===== src/rtl/aes_pkg.sv =====
// aes_pkg: shared AES widths, GF(2^8) xtime helper and InvMixColumns FSM states
package aes_pkg;
    localparam int AES_STATE_W = 128;
    localparam int AES_COL_W = 32;
    localparam int AES_NUM_COLS = 4;
    typedef enum logic [1:0] {IDLE, BUSY, DONE} inv_mc_state_t;
    function automatic logic [7:0] xtime(input logic [7:0] b);
        return {b[6:0], 1'b0} ^ (b[7] ? 8'h1b : 8'h00);
    endfunction
endpackage


===== src/rtl/inv_mixcolumn.sv =====
// inv_mixcolumn: combinational AES InvMixColumns on one 32-bit column (row r at [8r+7:8r])
module inv_mixcolumn
    import aes_pkg::*;
(
    input  logic [AES_COL_W-1:0] col_in,
    output logic [AES_COL_W-1:0] col_out
);
    logic [7:0] m9 [4];
    logic [7:0] mb [4];
    logic [7:0] md [4];
    logic [7:0] me [4];
    for (genvar i = 0; i < 4; i++) begin : g_mul
        logic [7:0] a, x2, x4, x8;
        assign a = col_in[8*i +: 8];
        assign x2 = xtime(a);
        assign x4 = xtime(x2);
        assign x8 = xtime(x4);
        assign m9[i] = x8 ^ a;
        assign mb[i] = x8 ^ x2 ^ a;
        assign md[i] = x8 ^ x4 ^ a;
        assign me[i] = x8 ^ x4 ^ x2;
    end
    // each output row rotates the 0e/0b/0d/09 coefficient pattern by one
    for (genvar r = 0; r < 4; r++) begin : g_row
        assign col_out[8*r +: 8] = me[r] ^ mb[(r+1)%4] ^ md[(r+2)%4] ^ m9[(r+3)%4];
    end
endmodule


===== src/rtl/inv_mixcolumns_seq.sv =====
// inv_mixcolumns_seq: iterative InvMixColumns, one column per clock between two valid/ready handshakes
module inv_mixcolumns_seq
    import aes_pkg::*;
(
    input  logic                   clk,
    input  logic                   rst_n,
    input  logic                   in_valid,
    output logic                   in_ready,
    input  logic [AES_STATE_W-1:0] state_in,
    output logic                   out_valid,
    input  logic                   out_ready,
    output logic [AES_STATE_W-1:0] state_out
);
    inv_mc_state_t state, nxt;
    logic [1:0] col;
    logic [AES_STATE_W-1:0] st;
    logic [AES_COL_W-1:0] col_sel, col_res;

    assign col_sel = st[{col, 5'd0} +: AES_COL_W];
    inv_mixcolumn u_core (.col_in(col_sel), .col_out(col_res));

    assign in_ready = state == IDLE;
    assign out_valid = state == DONE;
    assign state_out = st;

    always_comb begin
        nxt = state;
        nxt = state == IDLE ? (in_valid ? BUSY : IDLE) :
              state == BUSY ? (col == 2'd3 ? DONE : BUSY) :
              (out_ready ? IDLE : DONE);
    end

    always_ff @(posedge clk or negedge rst_n) begin
        if (!rst_n) begin
            state <= IDLE;
            col <= '0;
            st <= '0;
        end else begin
            state <= nxt;
            if (state == IDLE && in_valid) begin
                st <= state_in;
                col <= '0;
            end else if (state == BUSY) begin
                st[{col, 5'd0} +: AES_COL_W] <= col_res;
                if (col != 2'd3) col <= col + 2'd1;
            end
        end
    end
endmodule


===== config.mk =====
export PLATFORM = ihp-sg13g2
export DESIGN_NAME = inv_mixcolumns_seq
export DESIGN_NICKNAME = d
export VERILOG_FILES = /design/src/rtl/aes_pkg.sv /design/src/rtl/inv_mixcolumn.sv /design/src/rtl/inv_mixcolumns_seq.sv
export SDC_FILE = /design/constraint.sdc
export NUM_CORES = 1
export LEC_CHECK = 0
export BUFFER_PORTS_ARGS = -buffer_cell sg13g2_buf_4
export CAP_MARGIN = 20
export CORE_ASPECT_RATIO = 0.7
export CORE_MARGIN = 17
export CORE_UTILIZATION = 40
export CTS_CLUSTER_SIZE = 4
export DETAILED_ROUTE_END_ITERATION = 6
export GPL_TIMING_DRIVEN = 1
export SYNTH_ARGS = -nofsm -noshare
export SYNTH_HDL_FRONTEND = slang
export SYNTH_SLANG_ARGS = --single-unit

===== constraint.sdc =====
create_clock -name clk -period 3.1 [get_ports clk]
set_input_delay 0.465 -clock clk [delete_from_list [all_inputs] [get_ports clk]]
set_output_delay 0.465 -clock clk [all_outputs]
set_load 0.02 [all_outputs]

# Yosys cells after proc, flatten, opt, wreduce, memory -nomap -nowiden
# Cells that the tools add are included.
# word_totals
register_bits,132
in_bits,132
# classes
n_eq_ne,4
n_reduce_logical,5
n_addsub,2
n_shift,3
n_bitwise,48
mux,23
# ops
op,n
8-bit bitwise XOR,48
128-bit 2-to-1 mux,2
128-bit bitwise mux,1
32-bit by 9-bit variable shift with 128-bit output (first input constant),1
128-bit by 8-bit indexed part select with 32-bit output,1
32-bit by 9-bit indexed part select with 128-bit output,1
5-bit 2-to-1 mux,12
2-bit 2-to-1 mux,7
7-bit negation with 9-bit output,1
2-bit equality test (second input constant),2
2-bit nonzero test,2
2-bit by 1-bit adder with 2-bit output (second input constant),1
2-bit by 1-bit equality test with 1-bit output (second input constant),1
2-bit zero test,1
2-bit inequality test (second input constant),1
2-bit AND reduction,1
1-bit logical AND,1
1-bit 2-to-1 mux,1

# Depth between registers and ports, before layout
# Gate-level depths: netlist (run 1).
# logic_depth
word_depth,16
depth_mapped,11

# Cells and area by module
# A second synthesis (run 1) with hierarchy kept.
# unflattened
hier_cells,766
hier_area_um2,16545.3
# by_module_without_submodules
mod,n_inst,cells_each,area_per_inst_um2,seq_area_each_um2
inv_mixcolumns_seq,1,558,13475.4,6466.5
inv_mixcolumn,1,208,3070.0,0.0

# Worst setup path before layout (run 1)
# Ideal clock, no wire load.
# synth_timing
path_kind,register -> register
startpoint,register col[0]
endpoint,"register st[91], in the netlist state_out[91]"
setup_slack_ns,1.345
period_less_slack_ns,1.755
t_arrival_ns,1.628
path_stages_with_launch,10
cell_sequence,dfrbpq_1 -> buf_8 -> buf_16 -> mux4_1 -> xnor2_1 -> xnor2_1 -> xnor2_1 -> xnor2_1 -> xnor2_1 -> o21ai_1
# synth_between
elab_chain_len,14
word_cells_on_any_way,67
cone_classes,add/sub (1); shift (3); mux (15); bitwise (48)
# synth_lines
element,line_no,text
from (decl),inv_mixcolumns_seq.sv:15,logic [1:0] col;
from (signal assigned),inv_mixcolumns_seq.sv:45,if (col != 2'd3) col <= col + 2'd1;
128-bit by 8-bit indexed part select with 32-bit output,inv_mixcolumns_seq.sv:19,"assign col_sel = st[{col, 5'd0} +: AES_COL_W];"
8-bit bitwise XOR / 5-bit 2-to-1 mux (equally long branches) (2 in a row),aes_pkg.sv:8,"return {b[6:0], 1'b0} ^ (b[7] ? 8'h1b : 8'h00);"
5-bit 2-to-1 mux / 8-bit bitwise XOR (equally long branches),aes_pkg.sv:8,
8-bit bitwise XOR,aes_pkg.sv:8,
"8-bit bitwise XOR, on equally long branches","inv_mixcolumn.sv:20, inv_mixcolumn.sv:21, inv_mixcolumn.sv:19",
"8-bit bitwise XOR, on equally long branches","inv_mixcolumn.sv:21, inv_mixcolumn.sv:19",
8-bit bitwise XOR (3 in a row),inv_mixcolumn.sv:25,assign col_out[8*r +: 8] = me[r] ^ mb[(r+1)%4] ^ md[(r+2)%4] ^ m9[(r+3)%4];
32-bit by 9-bit indexed part select with 128-bit output,inv_mixcolumns_seq.sv:44,"st[{col, 5'd0} +: AES_COL_W] <= col_res;"
128-bit bitwise mux (*),inv_mixcolumns_seq.sv:44,
128-bit 2-to-1 mux (*),inv_mixcolumns_seq.sv:43,end else if (state == BUSY) begin
128-bit 2-to-1 mux (*),inv_mixcolumns_seq.sv:40,if (state == IDLE && in_valid) begin
to (signal assigned),inv_mixcolumns_seq.sv:41,st <= state_in;
"to (signal, indexed assignment)",inv_mixcolumns_seq.sv:44,
to (decl),inv_mixcolumns_seq.sv:16,logic [AES_STATE_W-1:0] st;
# Every way passes the cells marked *; elsewhere a longest branch is shown, timed or not. The select of a mux whose other input is x is not followed.
# A chain may end at the register's enable or synchronous reset.

# Worst setup path in the final report (run 1)
# layout_timing
startpoint,register col[0]
endpoint,"register st[69], in the netlist state_out[69]"
# Same word-level chain as after synthesis.

==> results of run 1 <==
critical path: cells and delay by family (launching register included):
kind	cells	cell delay [ps]
multiplexers	1	380
XOR/XNOR	5	1070
flip-flops	1	460
AO/OA/AOI/OAI	1	120
buffers and inverters	2	540
state kept, by name, summed over array words and instances, names as in the netlist:
name / cells
col: 2
state: 2
state_out: 128
routing by layer:
metal,share of wire,vias to the layer above
Metal3,0.52,134
Metal1,-,3572
Metal2,0.46,3510
Metal5,0.00056,-
Metal4,0.018,2
metrics by stage:
step / util / cell area, um^2 / std cells / hold WS (ps)
5_1_grt: 0.565 / 19800 / 1110 / 211
2_1_floorplan: - / 14500 / 770 / 272
4_1_cts: 0.565 / 19800 / 1110 / 228
3_3_place_gp: 0.521 / 18300 / 1057 / 304
6_report: 0.565 / 19800 / 1110 / 242
3_5_place_dp: 0.521 / 18300 / 1057 / 296
placed cells by master (no fill, tap or decap), drive strengths merged:
master,netlist,layout
a21o,4,4
a21oi,2,2
a22oi,128,128
and2,1,1
and3,1,1
buf,66,402
dfrbpq,132,132
inv,5,9
mux4,32,32
nand2,75,75
nand2b,2,2
nand3,2,2
nor2,10,10
nor2b,3,3
o21ai,91,91
or2,1,1
xnor2,186,186
xor2,29,29
cells by family after synthesis:
| kind of cell | count (synthesis) | share of synthesized area |
|---|---|---|
| multiplexers | 32 | 0.0844 |
| XOR/XNOR | 215 | 0.216 |
| flip-flops | 132 | 0.447 |
| buffers and inverters | 71 | 0.0450 |
| AO/OA/AOI/OAI | 225 | 0.158 |
| AND/OR/NAND/NOR | 95 | 0.0492 |
worst max-delay path by stage:
stage	from	to	slack, ps	depth (start not counted)
3_3_place_gp	col[0]$_DFFE_PN0P_	state_out[6]$_DFFE_PN0P_	470	9
2_1_floorplan	col[0]$_DFFE_PN0P_	state_out[91]$_DFFE_PN0P_	1350	9
3_5_place_dp	col[0]$_DFFE_PN0P_	state_out[69]$_DFFE_PN0P_	440	9
4_1_cts	col[0]$_DFFE_PN0P_	state_out[69]$_DFFE_PN0P_	440	9
5_1_grt	col[0]$_DFFE_PN0P_	state_out[102]$_DFFE_PN0P_	260	9
6_report	col[0]$_DFFE_PN0P_	state_out[69]$_DFFE_PN0P_	390	9
cell type report:
class | count | area share
clock buffer | 49 | 0.0759
clock inverter | 4 | 0.00110
inverter | 5 | 0.00137
multi-input combinational | 567 | 0.370
sequential | 132 | 0.326
timing repair buffer | 353 | 0.225
==> results by group, run 1 <==
Setup path
  – Cell mode on critical path: xnor2_1
  – Largest stage delay, worst path: 460 ps
  – Worst Path Required: 3340 ps
  – Element type at the critical path end: flop
  – Worst path slowest cell: dfrbpq_1
  – Worst Path Max Fanout: 8
  – Worst reg2reg endpoint: state_out[69]$_DFFE_PN0P_
  – Arrival @ worst endpoint: 2940 ps
  – R2r startpoint: col[0]$_DFFE_PN0P_
  – CP Class: reg -> reg
  – Worst-path cell chain: buf_2 -> buf_1 -> mux4_1 -> xnor2_1 -> xnor2_1 -> xnor2_1 -> xor2_1 -> xnor2_1 -> o21ai_1
  – Startpoint Class: flop
  – Worst Reg-to-Reg Cells: 9
  – Worst reg-to-reg setup slack: 390 ps

Clock tree
  – Clk slew on worst S/H paths: 30 ps
  – CTS Buf Count: 49
  – Clk root buf: buf_8
  – TritonCTS clock tree: done
  – Clock tree sinks: 132
  – Clk Latency, worst-skew pair: 370 ps
  – Postcts setup bufs: 0
  – PostCTS Resize Cnt: 0
  – Hold buffers post-CTS: 0
  – Clock Tree Buf Depth: 3
  – Htree depth: 5

Detailed routing
  – Post-DRT Antenna Nets: 0
  – Routed wire per std cell: 40.0 um
  – DRT Pass-1 Iters: 4
  – Metal2 wire length: 20600 um
  – Routed vias/inst: 6.50
  – Total Wirelength: 44400 um
  – Metal3 wire length: 22900 um
  – DRC: 0
  – Via count: 7218
  – Metal4 routed WL: 818 um
  – DR iter-0 viols: 397

Synth
  – Main synth FF type: dfrbpq_1
  – Yosys cell types: 22
  – Synth top cells by count: xnor2_1, dfrbpq_1, a22oi_1
  – Most area-consuming cells after synthesis: dfrbpq_1, xnor2_1, a22oi_1
  – Post-synth top area share: 0.447
  – Net Count, Synth: 902
  – Sequential fraction of the synthesis area: 0.447
  – Top cell type by total area after synthesis: dfrbpq_1
  – Top-count cell post-synth: xnor2_1
  – Post-synthesis cell area: 14500 um^2
  – YS warnings: 1
  – Seq cells post-synth: 132
  – Avg Inst Size Synth: 18.8 um^2
  – Mapped Cells: 770

Final layout
  – Reg area: 6470 um^2
  – Layout fillers: 1879
  – Antenna cells: 0
  – Area Overhead vs Synth: 37.1%
  – Nets: 1240
  – Area of the multi-input gates: 7340 um^2
  – Ratio of cells with drive above 1 in the final layout: 0.284

Floorplan
  – Die area: 50400 um^2
  – Die width: 261 um
  – Tapcell count: 0
  – Top Ports: 262
  – Core area: 35100 um^2
  – Core Rows: 41
  – Initial Util: 0.412
  – Die height: 193 um

STA
  – Final period util: 0.873
  – Hold Fails Final Rpt: 0
  – Unrepaired setup endpoints after global routing: no
  – Fmax: 370 MHz
  – Final number of setup-violating endpoints: 0
  – Post-Route Setup TNS: 0 ps
  – Slew margin rel.: 0.714
  – Final WS setup: 394 ps
  – Worst Skew: 7.48 ps
  – Max-slew violations: 0
  – Period minus WS final: 2710 ps
  – Worst-margin pin slew: 718 ps
  – Max-fanout violation count: 1

Run
  – Max Cap Viol: 0

Global routing
  – GRT overflow: 0
  – Largest net degree at the start of global routing: 17
  – Vias in the first global route: 7808
  – Total GRT Usage: 0.115
  – GRT busiest layer: Metal2
  – First-pass GRT wire length: 64200 um
  – Metal4 usage in global routing: 0.000618
  – Initial antenna violation count: 0
  – Global routing usage on Metal2: 0.251
  – Metal3 usage: 0.213

Hold path
  – Hold Crit Depth: 2
  – Hold Path Sink: state[1]$_DFF_PN0_
  – Min-delay worst type: in -> reg
  – Hold_sp: out_ready

Place
  – Pre-CTS WS: 444 ps
  – IO buf count: 261
  – Gp weighted congestion: 0.586
  – Hpwl dp: 36400 um

Outcome
  – Status: finished, violations left
  – Failing checks: fanout limit
Power of run 1 is left out: the tool's default activity adds up to more than one toggle a clock period on the data nets, which glitch-free logic cannot reach.
==> inputs of run 2 (changes only) <==
--- a/config.mk
+++ b/config.mk
@@ -10,6 +10,7 @@
 export CORE_ASPECT_RATIO = 0.7
 export CORE_MARGIN = 17
 export CORE_UTILIZATION = 40
+export CTS_BUF_LIST = sg13g2_buf_4 sg13g2_buf_8
 export CTS_CLUSTER_SIZE = 4
 export DETAILED_ROUTE_END_ITERATION = 6
 export GPL_TIMING_DRIVEN = 1
==> run 2 against run 1 <==
  * The flow still finishes with violations (fanout limit)
  * Critical path depth is the same
  * First-iteration DRC count grew 1.3%
  * Largest cell class unchanged
  * Core utilization shrank 0.99 points
  * Highest routed layer is now Metal4
  * Critical endpoint is now state_out[70]$_DFFE_PN0P_
==> results by group, run 2 (synthesis results as in run 1) <==
Final layout
  – Area of the multi-input gates: 7340 um^2 (unchanged)
  – Area Overhead vs Synth: 34.7%
  – Layout fillers: 1914 (+1.9%)
  – Ratio of cells with drive above 1 in the final layout: 0.284 (unchanged)
  – Antenna cells: 0 (unchanged)
  – Max reg flops: 128 (unchanged)
  – Commonest non-fill, non-tap cells in the layout: buf_4, xnor2_1, dfrbpq_1
  – Design area: 19500 um^2 (-1.8%)
  – Reg area: 6470 um^2 (unchanged)
  – Leading cell type in the layout, fill and taps excluded: buf_4
  – Nets: 1240 (unchanged)

Setup path
  – Worst Path Max Fanout: 8 (unchanged)
  – Worst Reg-to-Reg Cells: 9 (unchanged)
  – CP Class: reg -> reg
  – Arrival @ worst endpoint: 2880 ps (-60 ps)
  – Worst reg2reg endpoint: state_out[70]$_DFFE_PN0P_
  – Worst Path Required: 3280 ps (-60 ps)
  – Element type at the critical path end: flop
  – Startpoint Class: flop
  – Worst reg-to-reg setup slack: 400 ps (about the same)
  – R2r startpoint: col[0]$_DFFE_PN0P_

STA
  – Worst-margin pin slew: 711 ps (-7.64 ps)
  – Period minus WS final: 2700 ps (-4.87 ps)
  – Max-slew violations: 0 (unchanged)
  – Max-fanout violation count: 1 (unchanged)
  – Unrepaired setup endpoints after global routing: no
  – Slew margin rel.: 0.717 (+0.00305)
  – Hold Fails Final Rpt: 0 (unchanged)
  – Post-Route Setup TNS: 0 ps (unchanged)
  – Worst Skew: 8.73 ps (+1.25 ps)
  – Final period util: 0.871 (-0.00157)
  – Fmax: 370 MHz (+0.18%)
  – Final number of setup-violating endpoints: 0 (unchanged)

Clock tree
  – Htree depth: 5 (unchanged)
  – TritonCTS clock tree: done
  – CTS Buf Count: 49 (unchanged)
  – Clock tree sinks: 132 (unchanged)
  – Clk slew on worst S/H paths: 30 ps (about the same)
  – Clk root buf: buf_8
  – Clock Tree Buf Depth: 3 (unchanged)
  – Hold buffers post-CTS: 0 (unchanged)
  – Postcts setup bufs: 0 (unchanged)
  – PostCTS Resize Cnt: 0 (unchanged)
  – Clk Latency, worst-skew pair: 310 ps (-60 ps)

Floorplan
  – Tapcell count: 0 (unchanged)
  – Core area: 35100 um^2 (unchanged)
  – Core Rows: 41 (unchanged)
  – Die area: 50400 um^2 (unchanged)
  – Die height: 193 um (unchanged)
  – Initial Util: 0.412 (unchanged)
  – Top Ports: 262 (unchanged)
  – Die width: 261 um (unchanged)

Hold path
  – Hold Crit Depth: 2 (unchanged)
  – Hold Path Sink: state[1]$_DFF_PN0_
  – Min-delay worst type: in -> reg
  – Hold_sp: out_ready

Detailed routing
  – Post-DRT Antenna Nets: 0 (unchanged)
  – DRC: 0 (unchanged)
  – Via count: 7217 (-0.014%)
  – Routed vias/inst: 6.50 (about the same)
  – Routed wire per std cell: 39.8 um (-0.43%)
  – DRT Pass-1 Iters: 5 (+1)
  – Total Wirelength: 44200 um (-0.43%)
  – DR iter-0 viols: 402 (+1.3%)

Global routing
  – First-pass GRT wire length: 63900 um (-0.41%)
  – Vias in the first global route: 7806 (-0.026%)
  – Initial antenna violation count: 0 (unchanged)
  – Total GRT Usage: 0.115 (-0.000459)
  – GRT overflow: 0 (unchanged)
  – Largest net degree at the start of global routing: 17 (unchanged)

Place
  – Placed Area: 18300 um^2 (unchanged)
  – Hpwl dp: 36400 um (unchanged)
  – Gp weighted congestion: 0.586 (unchanged)
  – IO buf count: 261 (unchanged)

Outcome
  – Status: finished, violations left
  – Failing checks: fanout limit

Run
  – Max Cap Viol: 0 (unchanged)
-- run 2: how the worst max path moves through the flow --
stage,end,from
2_1_floorplan,state_out[91]$_DFFE_PN0P_,col[0]$_DFFE_PN0P_
3_3_place_gp,state_out[6]$_DFFE_PN0P_,col[0]$_DFFE_PN0P_
3_5_place_dp,state_out[69]$_DFFE_PN0P_,col[0]$_DFFE_PN0P_
4_1_cts,state_out[69]$_DFFE_PN0P_,col[0]$_DFFE_PN0P_
5_1_grt,state_out[102]$_DFFE_PN0P_,col[0]$_DFFE_PN0P_
6_report,state_out[70]$_DFFE_PN0P_,col[0]$_DFFE_PN0P_
-- run 2: area by class of cell --
cell class	count	share of cell area
clock buffers	49	0.0593
clock inverters	4	0.00112
inverters	5	0.00140
multi-input cells	567	0.377
flip-flops and latches	132	0.332
repair buffers	353	0.229
-- run 2: through the flow --
stage / utilization / instances / setup WS (ps) / hold slack (ps)
detailed placement: 0.521 / 1057 / 444 / 296
finish: 0.555 / 1110 / 399 / 309
global placement: 0.521 / 1057 / 469 / 304
floorplan: - / 770 / 1350 / 272
global route: 0.555 / 1110 / 270 / 277
CTS: 0.555 / 1110 / 444 / 286
-- run 2: metal layers --
layer   routed length (um)  part of all wire  GRT usage
Metal3               22900              0.52      0.213
Metal2               20300              0.46      0.249
Metal4                 964             0.022   0.000618
Metal5                   0                 0          0
-- run 2: worst max-delay path: stages, from the launching register on --
cell      delay, ps
dfrbpq_1        450
buf_2           300
buf_1           200
mux4_1          350
xnor2_1         210
xnor2_1         280
xnor2_1         220
xnor2_1         140
xnor2_1         290
o21ai_1         120
Power of run 2 is left out for the same reason.
==> inputs of run 3 (changes only) <==
--- a/config.mk
+++ b/config.mk
@@ -14,6 +14,7 @@
 export CTS_CLUSTER_SIZE = 4
 export DETAILED_ROUTE_END_ITERATION = 6
 export GPL_TIMING_DRIVEN = 1
+export RECOVER_POWER = 50
 export SYNTH_ARGS = -nofsm -noshare
 export SYNTH_HDL_FRONTEND = slang
 export SYNTH_SLANG_ARGS = --single-unit
==> run 3 against run 2 <==
  * The run still ends with fanout limit unresolved
  * Register-to-register slack improved by 30 ps
  * Fmax rose by 1.1%
  * Non-clock buffer count stayed put
  * Worst setup slack gained 28 ps
  * Hold slack worse by 1.8 ps
  * Clock skew up 1.4 ps
  * Final cell count unchanged
  * Core utilization down 1.5 points
  * Sequential share of layout area grew 0.92 points
==> results by group, run 3 (synthesis results as in run 1) <==
Clock tree
  – Clk slew on worst S/H paths: 30 ps (about the same)
  – Clock tree sinks: 132 (unchanged)
  – Postcts setup bufs: 0 (unchanged)
  – Clk root buf: buf_8
  – Hold buffers post-CTS: 0 (unchanged)
  – Clk Latency, worst-skew pair: 310 ps (about the same)
  – CTS Buf Count: 49 (unchanged)
  – TritonCTS clock tree: done
  – Htree depth: 5 (unchanged)
  – PostCTS Resize Cnt: 0 (unchanged)
  – Clock Tree Buf Depth: 3 (unchanged)

Detailed routing
  – DRT Pass-1 Iters: 4 (-1)
  – DRC: 0 (unchanged)
  – Metal4 routed WL: 695 um (-28%)
  – Metal2 wire length: 20600 um (+1.2%)
  – Routed wire per std cell: 39.8 um (about the same)
  – Routed vias/inst: 6.51 (+0.19%)
  – Metal3 wire length: 23000 um (+0.12%)
  – Via count: 7231 (+0.19%)
  – Total Wirelength: 44200 um (about the same)
  – Post-DRT Antenna Nets: 0 (unchanged)
  – DR iter-0 viols: 419 (+4.2%)

Setup path
  – Arrival @ worst endpoint: 2850 ps (-30 ps)
  – Worst Path Required: 3280 ps (about the same)
  – Startpoint Class: flop
  – Worst path slowest cell: dfrbpq_1
  – CP Depth: 9 (unchanged)
  – Largest stage delay, worst path: 440 ps (about the same)
  – Worst Path Max Fanout: 8 (unchanged)
  – Worst Path Buf+Inv: 2 (unchanged)
  – Cell mode on critical path: xnor2_1
  – Worst Reg-to-Reg Cells: 9 (unchanged)
  – Crit path max-delay family: XOR/XNOR gates
  – Element type at the critical path end: flop
  – CP Class: reg -> reg
  – Worst-path cell chain: buf_2 -> buf_1 -> mux4_1 -> xnor2_1 -> xnor2_1 -> xnor2_1 -> xor2_1 -> xnor2_1 -> o21ai_1

Global routing
  – GRT overflow: 0 (unchanged)
  – Largest net degree at the start of global routing: 17 (unchanged)
  – Initial antenna violation count: 0 (unchanged)
  – First-pass GRT wire length: 63900 um (unchanged)
  – Total GRT Usage: 0.115 (unchanged)
  – Vias in the first global route: 7806 (unchanged)

Floorplan
  – Die area: 50400 um^2 (unchanged)
  – Die height: 193 um (unchanged)
  – Core area: 35100 um^2 (unchanged)
  – Initial Util: 0.412 (unchanged)
  – Top Ports: 262 (unchanged)
  – Die width: 261 um (unchanged)
  – Tapcell count: 0 (unchanged)
  – Core Rows: 41 (unchanged)

Place
  – Placed Area: 18300 um^2 (unchanged)
  – Gp weighted congestion: 0.586 (unchanged)
  – Placed Instances: 1057 (unchanged)
  – IO buf count: 261 (unchanged)
  – Hpwl dp: 36400 um (unchanged)

Outcome
  – Status: finished, violations left
  – Failing checks: fanout limit

Final layout
  – Layout fillers: 1968 (+2.8%)
  – Finished Layout Cells: 1110 (unchanged)
  – Leading cell type in the layout, fill and taps excluded: buf_4
  – Nets: 1240 (unchanged)
  – Antenna cells: 0 (unchanged)
  – Reg area: 6470 um^2 (unchanged)
  – Max reg flops: 128 (unchanged)
  – Area of the multi-input gates: 7340 um^2 (unchanged)
  – Commonest non-fill, non-tap cells in the layout: buf_4, xnor2_1, buf_1
  – Ratio of cells with drive above 1 in the final layout: 0.219 (-0.0649)
  – Design area: 19000 um^2 (-2.7%)
  – Area Overhead vs Synth: 31.1%

STA
  – Hold Fails Final Rpt: 0 (unchanged)
  – Post-Route Setup TNS: 0 ps (unchanged)
  – Worst Skew: 10.1 ps (+1.39 ps)
  – Fin Hold WS: 308 ps (-1.83 ps)
  – Fmax: 374 MHz (+1.1%)
  – Unrepaired setup endpoints after global routing: no
  – Max-slew violations: 0 (unchanged)
  – Worst-margin pin slew: 766 ps (+55.0 ps)
  – Period minus WS final: 2670 ps (-28.1 ps)
  – Max-fanout violation count: 1 (unchanged)
  – Slew margin rel.: 0.695 (-0.0219)
  – Final number of setup-violating endpoints: 0 (unchanged)
  – Final period util: 0.862 (-0.00907)

Hold path
  – Min-delay worst type: in -> reg
  – Hold Crit Depth: 2 (unchanged)

Run
  – Max Cap Viol: 0 (unchanged)
[run 3: stage by stage]
stage,setup WS [ps],utilization
2_1_floorplan,1350,-
3_3_place_gp,469,0.521
3_5_place_dp,444,0.521
4_1_cts,444,0.555
5_1_grt,270,0.540
6_report,427,0.540
[run 3: metal layers]
layer,up-vias,part of all wire,track usage
Metal5,-,0,0
Metal1,3570,-,-
Metal3,130,0.52,0.213
Metal4,0,0.016,0.000618
Metal2,3531,0.47,0.249
[run 3: worst paths after layout]
check / startpoint / endpoint / slack, ps
worst max-delay path: col[0]$_DFFE_PN0P_ / state_out[69]$_DFFE_PN0P_ / 430
worst min-delay path: out_ready / state[1]$_DFF_PN0_ / 310
worst max register to register: col[0]$_DFFE_PN0P_ / state_out[69]$_DFFE_PN0P_ / 430
worst min register to register: state[1]$_DFF_PN0_ / state[0]$_DFF_PN0_ / 320
max in group asynchronous: rst_n / state_out[28]$_DFFE_PN0P_ / 1840
min in group asynchronous: rst_n / state_out[99]$_DFFE_PN0P_ / 660
[run 3: final cells by class]
cell class,instances,area share
inverters,5,0.00144
clock inverters,4,0.00115
multi-input cells,567,0.387
repair buffers,353,0.208
flip-flops and latches,132,0.341
clock buffers,49,0.0610
Power of run 3 is left out for the same reason.
